File: config.mk
export PLATFORM = asap7
export DESIGN_NAME = bit_serial_adder
export DESIGN_NICKNAME = d
export VERILOG_FILES = /design/src/rtl/bit_serial_adder.sv
export SDC_FILE = /design/constraint.sdc
export NUM_CORES = 1
export LEC_CHECK = 0
export BUFFER_PORTS_ARGS = -buffer_cell BUFx2_ASAP7_75t_R
export CAP_MARGIN = 5
export CORE_ASPECT_RATIO = 1.75
export CORE_MARGIN = 1
export CORE_UTILIZATION = 50
export CORNER = WC
export DETAILED_ROUTE_END_ITERATION = 10
export PLACE_DENSITY = 0.81
export SYNTH_ARGS = -nofsm -noshare
export SYNTH_HDL_FRONTEND = slang
export SYNTH_SLANG_ARGS = --single-unit
File: constraint.sdc
# times in ps, capacitances in fF
create_clock -name clk -period 524 [get_ports clk]
set_input_delay 52.4 -clock clk [delete_from_list [all_inputs] [get_ports clk]]
set_output_delay 52.4 -clock clk [all_outputs]
set_load 2 [all_outputs]
File: src/rtl/bit_serial_adder.sv
// Bit-serial adder: one full-adder slice per clock, carry recirculated in a flop.
// Define SERIAL_ADD_OVF_EN to add the registered signed-overflow output ovf.
module full_adder (
    input  logic a,
    input  logic b,
    input  logic cin,
    output logic s,
    output logic cout
);
    assign s    = a ^ b ^ cin;
    assign cout = (a & b) | (cin & (a ^ b));
endmodule

module bit_serial_adder #(
    parameter int WIDTH = 8
) (
    input  logic             clk,
    input  logic             reset,
    input  logic             start,
    input  logic [WIDTH-1:0] a,
    input  logic [WIDTH-1:0] b,
    input  logic             cin,
    output logic             busy,
    output logic             done,
    output logic [WIDTH-1:0] sum,
`ifdef SERIAL_ADD_OVF_EN
    output logic             cout,
    output logic             ovf
`else
    output logic             cout
`endif
);
    localparam int CW = (WIDTH > 1) ? $clog2(WIDTH) : 1;
    localparam logic [CW-1:0] LAST = CW'(WIDTH - 1);

    localparam logic [1:0] IDLE = 2'd0;
    localparam logic [1:0] RUN  = 2'd1;
    localparam logic [1:0] DONE = 2'd2;

    logic [1:0]       state;
    logic [WIDTH-1:0] sh_a;
    logic [WIDTH-1:0] sh_b;
    logic [WIDTH-1:0] sh_s;
    logic             carry;
    logic [CW-1:0]    cnt;
    logic             s;
    logic             c;

    full_adder slice (
        .a    (sh_a[0]),
        .b    (sh_b[0]),
        .cin  (carry),
        .s    (s),
        .cout (c)
    );

    assign busy = (state == RUN) || (state == DONE);
    assign done = (state == DONE);

    always_ff @(posedge clk or posedge reset) begin
        if (reset) begin
            state <= IDLE;
            sh_a  <= '0;
            sh_b  <= '0;
            sh_s  <= '0;
            carry <= 1'b0;
            cnt   <= '0;
            sum   <= '0;
            cout  <= 1'b0;
`ifdef SERIAL_ADD_OVF_EN
            ovf   <= 1'b0;
`endif
        end else begin
            case (state)
                IDLE: begin
                    if (start) begin
                        sh_a  <= a;
                        sh_b  <= b;
                        carry <= cin;
                        cnt   <= '0;
                        sh_s  <= '0;
                        state <= RUN;
                    end
                end
                RUN: begin
                    sh_s  <= {s, sh_s[WIDTH-1:1]};
                    sh_a  <= sh_a >> 1;
                    sh_b  <= sh_b >> 1;
                    carry <= c;
                    cnt   <= cnt + CW'(1);
                    if (cnt == LAST) begin
                        sum   <= {s, sh_s[WIDTH-1:1]};
                        cout  <= c;
`ifdef SERIAL_ADD_OVF_EN
                        // carry still holds the carry into the MSB slice
                        ovf   <= carry ^ c;
`endif
                        state <= DONE;
                    end
                end
                DONE: begin
                    state <= IDLE;
                end
                default: begin
                    state <= IDLE;
                end
            endcase
        end
    end
endmodule
==> results of run 1 <==
## synth_stat cells (all sizes together)
cell / instances / area (µm²)
INV: 33 / 1.47
TIEHI: 1 / 0.0437
NAND2: 10 / 0.875
AND3: 1 / 0.0875
DFFASRHQN: 38 / 14.4
BUF: 10 / 1.05
NOR2: 2 / 0.233
OA211: 15 / 1.75
FA: 1 / 0.204
OR3: 15 / 1.31
OR4: 2 / 0.204
AO22: 2 / 0.262
OA21: 11 / 1.12
AND2: 3 / 0.262
AO21: 3 / 0.262
OAI22: 7 / 1.02
OR2: 1 / 0.0875
OAI21: 4 / 0.467
AOI21: 15 / 1.75
## path summary, 6_finish.rpt
| check | start | to | slack (ps) | cells after the start |
|---|---|---|---|---|
| min in group asynchronous | reset | sh_a[7] | 28 | 2 |
| max reg2reg | state[0] | sh_a[2] | 108 | 4 |
| min reg2reg | sh_b[4] | sh_b[4] | 81 | 1 |
| min | b[4] | sh_b[4] | 21 | 4 |
| max in group asynchronous | reset | cnt[0] | 437 | 2 |
| max | state[0] | busy | 41 | 4 |
## power groups by stage
stage	registers, mW	logic, mW	clock network (mW)
2_1_floorplan	0.136	0.147	0
3_3_place_gp	0.142	0.158	0
3_5_place_dp	0.143	0.159	0
4_1_cts	0.141	0.160	0.0418
5_1_grt	0.143	0.167	0.0435
6_report	0.140	0.159	0.0410
## area by class of cell
class | count | area [µm²] | share of cell area (%)
inverters | 33 | 1.49 | 4.54
flip-flops and latches | 38 | 14.4 | 43.9
well taps | 70 | 2.04 | 6.22
repair buffers | 34 | 2.48 | 7.56
tie cells | 38 | 1.66 | 5.07
clock buffers | 8 | 0.816 | 2.49
multi-input cells | 92 | 9.90 | 30.2
## metal layers
metal  up-vias  track usage [%]  share of wire, %
M1         674                -                 -
M3          69             13.9                56
M6           0                0                 0
M5           0             2.65               4.4
M2         966             11.7                32
M7           -                0                 0
M4          24             2.68               7.4
## metrics by stage
stage                     cell area (µm²)  std cells  total power, mW
final                                32.8        313            0.340
after global routing                 32.8        313            0.354
after detailed placement             31.8        303            0.302
after CTS                            32.8        313            0.342
after global placement               31.8        303            0.300
after floorplan                      28.5        211            0.283
## sequential cells by signal (all words and copies together) (netlist names)
signal and cells:
carry 1, cnt 3, cout 1, sh_a 8
sh_b 8, sh_s 7, state 2, sum 8
## worst min-delay path, cell delays in order
cell and delay [ps]:
BUFx2 23, INVx1 9, OA211x2 36, AOI21x1 11
## logic make-up (layout without fill, tap and decap cells)
kind of cell               count (synthesis)  in the layout  share of synthesized area (%)
AOI/OAI and AO/OA                         57             57                           24.7
buffers and inverters                     43             75                           9.39
DFF                                       38             38                           53.6
and+or+nand+nor                           34             34                           11.4
adders and majority gates                  1              1                          0.760
other                                      1             38                          0.163
## timing repair
item	4_1_cts	5_1_grt
setup buffers	0	0
hold buffers	2	0
endpoints found under the setup margin	0	0
hold endpoints to repair	2	0
==> impl_metrics.py, run 1 <==
metrics = {
    "timing": {
        "hold_viol": 0,
        "fin_crit_sh_pct": 92.2,
        "rsz0062_at_grt": "no",
        "setup_viol": 0,
        "fin_ws_ps": 40.8,
        "tightest_slew_ps": 249,
        "slew_headroom_pct": 22.2,
        "maxSlewViolCount": 0,
        "max_freq_ghz": 2.07,
        "holdWs_ps": 21.2,
        "clock_skew_ps": 8.00,
        "fin_crit_ps": 483,
        "setup_tns_ps": 0,
    },
    "power_and_ir_drop": {
        "seqPwrFrac_pct": 41.3,
        "powerDensity_nw_per_um2": 10400,
        "p_switching_uw": 125,
        "swShare_pct": 36.7,
        "ir_drop_v": 0.00455,
        "p_int_uw": 215,
        "total_leakage_power_nw": 256,
        "p_clk_share_pct": 12.0,
        "pwr-share-comb_pct": 46.7,
    },
    "outcome": {
        "status": "complete, no violations",
    },
    "clock_network": {
        "clk_latency_ps": 78,
        "cts.path.max_buffers": 2,
        "clkSinkCount": 38,
        "cts.repair.resized": 0,
        "cts_root_buf": "BUFx2",
        "clk_transition_reported_paths_ps": 52,
        "numCtsBuffers": 5,
        "htreeDepth": 2,
        "tritoncts": "done",
    },
    "finish": {
        "n_antenna_cell": 0,
        "final_cell_mix": "BUFx2, DFFASRHQNx1, TIEHIx1, INVx1",
        "finalNetCount": 263,
        "fillers": 284,
        "syn2layout_area_growth_pct": 22.0,
        "drive_above_1_share_pct": 30.9,
        "utilization_pct": 63.0,
        "final_common_cell": "BUFx2",
    },
    "die": {
        "placementRows": 35,
        "core_area_um2": 52.1,
        "initial_utilization_pct": 51.6,
        "dieArea_um2": 88.2,
        "die_h_um": 11.7,
        "ios": 31,
        "die_x_um": 7.54,
    },
    "global_routing": {
        "grt.total_usage_pct": 6.33,
        "grt_max_degree": 39,
        "grt_pass1_wl_um": 731,
        "globalRouteOverflowTotal": 0,
        "grt_pass1_vias": 1722,
    },
    "drt": {
        "wl_m2_um": 138,
        "wl_m4_um": 32,
        "avgRoutedWirePerCell_um": 1.37,
        "drc_errors": 0,
        "wl_um": 430,
        "m3_length_um": 240,
        "avgViaCountPerCell": 5.54,
        "dr.pass1.iters": 3,
        "vias": 1733,
        "postRouteAntennaNets": 0,
        "drt-initial-drc-count": 25,
    },
    "hold_path": {
        "hold_class": "primary input to register",
    },
    "synthesis": {
        "synth_cell_types": 25,
        "synth.avg_cell_area_um2": 0.154,
        "netlist_instances": 174,
        "seq_area_frac_synth_pct": 53.6,
        "yosys_register_bits": 38,
        "syn_area_um2": 26.9,
        "yosysWarnings": 1,
    },
    "critical_path": {
        "worstSetupPathType": "register to output port",
        "critPathSlowestCell": "DFFASRHQNx1",
        "critPathLaunchType": "register",
        "crit_chain": "INVx1 -> AND2x2 -> OR2x2 -> BUFx2",
        "worstPathRequired_ps": 472,
        "end_kind": "output port",
        "cpPeakStageDelay_ps": 138,
        "cp_num_buf_inv": 2,
        "critPathMaxFanout": 18,
        "cp.arrival_ps": 431,
        "crit_family": "flip-flops",
    },
    "placed_design": {
        "io_buffers": 30,
        "gp_congestion": 0.487,
        "place_hpwl_um": 322,
        "dp_slack_ps": 122,
    },
    "job": {
        "maxCapViolCount": 0,
    },
}
Note: power is estimated with default switching activity, not from simulation.
==> inputs of run 2 (changes only) <==
Settings changed: CORE_MARGIN 1 to 1.2, PLACE_DENSITY 0.81 to 0.84.
==> run 2 against run 1 <==
  * Cell area did not move
  * Critical path depth unchanged
  * Maximum frequency fell by 2.7%
  * Worst setup slack got worse by 13 ps
  * Clock skew shrank 0.74 ps
  * Critical endpoint unchanged
  * Critical path type unchanged
==> impl_metrics.py, run 2 (same netlist as run 1, synthesis figures left out) <==
metrics = {
    "outcome": {
        "status": "complete, no violations",
    },
    "timing": {
        "fin_crit_ps": 497,
        "hold_viol": 0,
        "setup_viol": 0,
        "fin_ws_ps": 27.4,
        "tightest_slew_ps": 252,
        "maxSlewViolCount": 0,
        "clock_skew_ps": 7.26,
        "slew_headroom_pct": 21.2,
        "setup_tns_ps": 0,
        "rsz0062_at_grt": "no",
        "max_freq_ghz": 2.01,
        "fin_crit_sh_pct": 94.8,
    },
    "drt": {
        "avgViaCountPerCell": 5.62,
        "wl_um": 451,
        "vias": 1759,
        "postRouteAntennaNets": 0,
        "drt-initial-drc-count": 34,
        "drc_errors": 0,
        "dr.pass1.iters": 3,
        "avgRoutedWirePerCell_um": 1.44,
    },
    "global_routing": {
        "globalRouteOverflowTotal": 0,
        "grt.total_usage_pct": 6.19,
        "grt_pass1_wl_um": 761,
        "grt_max_degree": 39,
        "grt_pass1_vias": 1782,
    },
    "power_and_ir_drop": {
        "ir_drop_v": 0.00513,
        "total_leakage_power_nw": 256,
        "p_int_uw": 215,
        "seqPwrFrac_pct": 41.3,
        "pwr-share-comb_pct": 46.6,
        "p_clk_share_pct": 12.0,
        "powerDensity_nw_per_um2": 10400,
        "swShare_pct": 36.9,
        "p_switching_uw": 126,
        "p_total_uw": 341,
    },
    "critical_path": {
        "worstPathRequired_ps": 472,
        "cp.arrival_ps": 444,
        "worstSetupPathType": "register to output port",
        "critPathMaxFanout": 18,
        "end_kind": "output port",
        "critPathLaunchType": "register",
    },
    "placed_design": {
        "dp_slack_ps": 103,
        "place_hpwl_um": 326,
        "gp_congestion": 0.475,
        "io_buffers": 30,
    },
    "finish": {
        "drive_above_1_share_pct": 30.9,
        "seqCellArea_um2": 14.4,
        "n_antenna_cell": 0,
        "multiInputGateArea_um2": 9.90,
        "syn2layout_area_growth_pct": 22.0,
        "fillers": 280,
        "finalNetCount": 263,
        "largest_registers": "sh_a: 8 flops, sh_b: 8 flops, sum: 8 flops",
        "final_cell_mix": "BUFx2, DFFASRHQNx1, TIEHIx1, INVx1",
        "final_common_cell": "BUFx2",
    },
    "clock_network": {
        "clk_transition_reported_paths_ps": 50,
        "clkSinkCount": 38,
        "cts.repair.resized": 0,
        "cts.path.max_buffers": 2,
        "tritoncts": "done",
        "numCtsBuffers": 5,
        "htreeDepth": 2,
        "clk_latency_ps": 77,
        "cts_root_buf": "BUFx2",
    },
    "die": {
        "ios": 31,
        "dieArea_um2": 96.1,
        "placementRows": 35,
        "core_area_um2": 51.5,
        "initial_utilization_pct": 52.1,
        "die_x_um": 7.94,
        "die_h_um": 12.1,
    },
    "hold_path": {
        "hold_class": "primary input to register",
    },
    "job": {
        "maxCapViolCount": 0,
    },
}
run 2: final cells by class:
cell class	instances	share of cell area, %
inverter	33	4.54
multi-input combinational	92	30.2
timing repair buffer	34	7.56
clock buffer	8	2.49
tie	38	5.07
tap	70	6.22
sequential	38	43.9
run 2: routing by layer:
metal	up-vias	wire, µm	global-route usage (%)
M4	25	41	1.83
M3	92	240	13.1
M6	0	0	0
M2	968	145	12.0
M7	-	0	0
M5	0	25	3.16
M1	674	-	-
run 2: power groups by stage:
stage          clock [mW]  sequential (mW)  combinational, mW
2_1_floorplan           0            0.136              0.147
3_3_place_gp            0            0.143              0.157
3_5_place_dp            0            0.144              0.159
4_1_cts            0.0420            0.141              0.160
5_1_grt            0.0439            0.143              0.169
6_report           0.0410            0.141              0.159
run 2: worst paths after layout:
check,startpoint,to,slack (ps),cells after the start
worst max-delay path,state[0],busy,27,4
worst min-delay path,a[7],sh_a[7],21,3
worst max register to register,state[0],sh_a[4],97,4
worst min register to register,sh_a[0],sh_a[0],83,1
max in group asynchronous,reset,state[0],433,2
min in group asynchronous,reset,sh_a[6],28,2
run 2: metrics by stage:
stage	hold slack (ps)	util, %	instance area, µm²	std cells
after floorplan	61.8	-	28.5	211
after global placement	82.5	61.8	31.8	303
after detailed placement	84.2	61.8	31.8	303
after CTS	18.8	63.6	32.8	313
after global routing	14.5	63.6	32.8	313
final	20.7	63.6	32.8	313
run 2: critical path: stages, from the launching register on:
cell and delay [ps]:
DFFASRHQNx1 145, INVx1 56, AND2x2 82, OR2x2 51, BUFx2 31
run 2: what timing repair did:
| action | CTS | global route |
|---|---|---|
| hold buffers | 2 | 0 |
| hold endpoints to repair | 2 | 0 |
| setup buffers | 0 | 0 |
==> inputs of run 3 (changes only) <==
Settings changed: PLACE_DENSITY 0.84 to 0.86.
Clock period 524 ps to 450 ps, I/O delays scaled along.
==> run 3 against run 2 <==
  * Power increased by 15%
  * Combinational power up 21%
  * Worst setup slack lost 6.6 ps
  * Non-clock buffer count grew 4
  * Clock power down 9.5%
  * Clock skew rose by 0.46 ps
  * Die area did not move
  * Core utilization rose by 0.25 points
  * Sequential power rose by 14%
  * Cell area increased by 0.40%
  * Global-route usage is essentially flat
  * First-iteration DRC count down 62%
  * Critical endpoint unchanged
  * Largest cell class unchanged
  * Largest power group unchanged
==> impl_metrics.py, run 3 (same netlist as run 1, synthesis figures left out) <==
metrics = {
    "power_and_ir_drop": {
        "total_leakage_power_nw": 257,
        "powerDensity_nw_per_um2": 11900,
        "p_total_uw": 392,
        "ir_drop_v": 0.00647,
    },
    "clock_network": {
        "clkSinkCount": 38,
        "htreeDepth": 2,
        "clk_latency_ps": 78,
        "clk_transition_reported_paths_ps": 53,
        "cts.path.max_buffers": 2,
        "numCtsBuffers": 5,
        "cts_root_buf": "BUFx2",
        "tritoncts": "done",
    },
    "timing": {
        "max_freq_ghz": 2.33,
        "holdWs_ps": 11.9,
        "fin_crit_ps": 429,
        "slew_headroom_pct": 21.7,
        "setup_viol": 0,
        "hold_viol": 0,
        "fin_crit_sh_pct": 95.4,
        "fin_ws_ps": 20.8,
        "setup_tns_ps": 0,
        "tightest_slew_ps": 251,
        "clock_skew_ps": 7.72,
        "rsz0062_at_grt": "no",
        "maxSlewViolCount": 0,
    },
    "finish": {
        "largest_registers": "sh_a: 8 flops, sh_b: 8 flops, sum: 8 flops",
        "syn2layout_area_growth_pct": 22.5,
        "multiInputGateArea_um2": 9.96,
        "fillers": 267,
        "finalInstanceArea_um2": 32.9,
        "n_antenna_cell": 0,
        "final_common_cell": "BUFx2",
        "final_cell_mix": "BUFx2, DFFASRHQNx1, TIEHIx1, INVx1",
        "seqCellArea_um2": 14.4,
        "layout.cells.non_filler": 317,
        "utilization_pct": 63.9,
        "drive_above_1_share_pct": 32.0,
        "finalNetCount": 267,
    },
    "die": {
        "ios": 31,
        "die_h_um": 12.1,
        "initial_utilization_pct": 52.1,
        "core_area_um2": 51.5,
        "placementRows": 35,
        "die_x_um": 7.94,
        "dieArea_um2": 96.1,
    },
    "global_routing": {
        "globalRouteOverflowTotal": 0,
        "use_m2_pct": 11.8,
        "grt_use_m4_pct": 2.24,
        "grt_pass1_wl_um": 768,
        "grt_max_degree": 39,
        "grt.total_usage_pct": 6.23,
        "grt_pass1_vias": 1695,
        "m3_usage_pct": 13.6,
        "grt_busiest_layer": "M3",
    },
    "critical_path": {
        "worstPathRequired_ps": 405,
        "reg2reg_depth": 5,
        "worstSetupPathType": "register to output port",
        "r2r_setup_slack_ps": 72,
        "critPathLaunchType": "register",
        "critPathSlowestCell": "DFFASRHQNx1",
        "cp.arrival_ps": 384,
        "end_kind": "output port",
        "critPathMaxFanout": 18,
        "cpPeakStageDelay_ps": 130,
        "crit_chain": "INVx3 -> AND2x2 -> OR2x2 -> BUFx2",
    },
    "drt": {
        "dr.pass1.iters": 3,
        "drt-initial-drc-count": 13,
        "vias": 1747,
        "avgRoutedWirePerCell_um": 1.44,
        "avgViaCountPerCell": 5.51,
        "drc_errors": 0,
        "wl_m2_um": 132,
        "postRouteAntennaNets": 0,
        "wl_m4_um": 38,
        "wl_um": 456,
        "m3_length_um": 264,
    },
    "outcome": {
        "status": "complete, no violations",
    },
    "hold_path": {
        "holdPathStages": 3,
        "hold_class": "primary input to register",
    },
    "placed_design": {
        "gp_congestion": 0.459,
        "place_hpwl_um": 350,
        "dp_slack_ps": 82.8,
        "io_buffers": 30,
        "postPlaceCellArea_um2": 32.0,
        "place_inst": 306,
    },
    "job": {
        "maxCapViolCount": 0,
    },
}
==> run 3: cell types whose count changed in the layout (fill, tap and decap cells not counted) <==
cell | previous run | this run
BUFx2 | 40 | 44
AND2x2 | 3 | 2
BUFx10 | 1 | 0
BUFx8 | 1 | 0
BUFx3 | 0 | 1
INVx3 | 1 | 2
AND2x4 | 0 | 1
==> run 3: worst max-delay path: cells and delay by family (launching register included) <==
family                 cells  cell delay [ps]
and+or+nand+nor            2               85
DFF                        1              130
buffers and inverters      2               89
==> run 3: worst paths after layout <==
path / from / endpoint
max: state[1] / busy
min: b[7] / sh_b[7]
max reg2reg: state[1] / cnt[0]
min reg2reg: sh_b[3] / sh_b[3]
max in group asynchronous: reset / sh_b[0]
min in group asynchronous: reset / cout
==> run 3: what timing repair did <==
action,4_1_cts,5_1_grt
endpoints found under the setup margin,0,1
hold buffers,2,0
setup buffers,0,1
endpoints found under the hold margin,2,0
gates resized for setup,0,1
==> run 3: area by class of cell <==
class	instances	share of cell area, %
Tie cell	38	5.05
Inverter	33	4.52
Timing Repair Buffer	38	8.46
Tap cell	70	6.20
Clock inverter	1	0.221
Clock buffer	7	1.55
Multi-Input combinational cell	92	30.2
Sequential cell	38	43.8
==> run 3: power breakdown <==
part | leakage [nW] | total, mW | internal [mW] | switching, mW
clock | 7.66 | 0.0371 | 0.0130 | 0.0241
combinational | 160 | 0.193 | 0.0974 | 0.0959
sequential | 89.9 | 0.161 | 0.133 | 0.0284
total | 257 | 0.392 | 0.243 | 0.149
==> run 3: metal layers <==
metal | up-vias | share of wire [%]
M5 | 0 | 4.6
M6 | 0 | 0
M3 | 88 | 58
M4 | 27 | 8.3
M2 | 950 | 29
M7 | - | 0
M1 | 682 | -
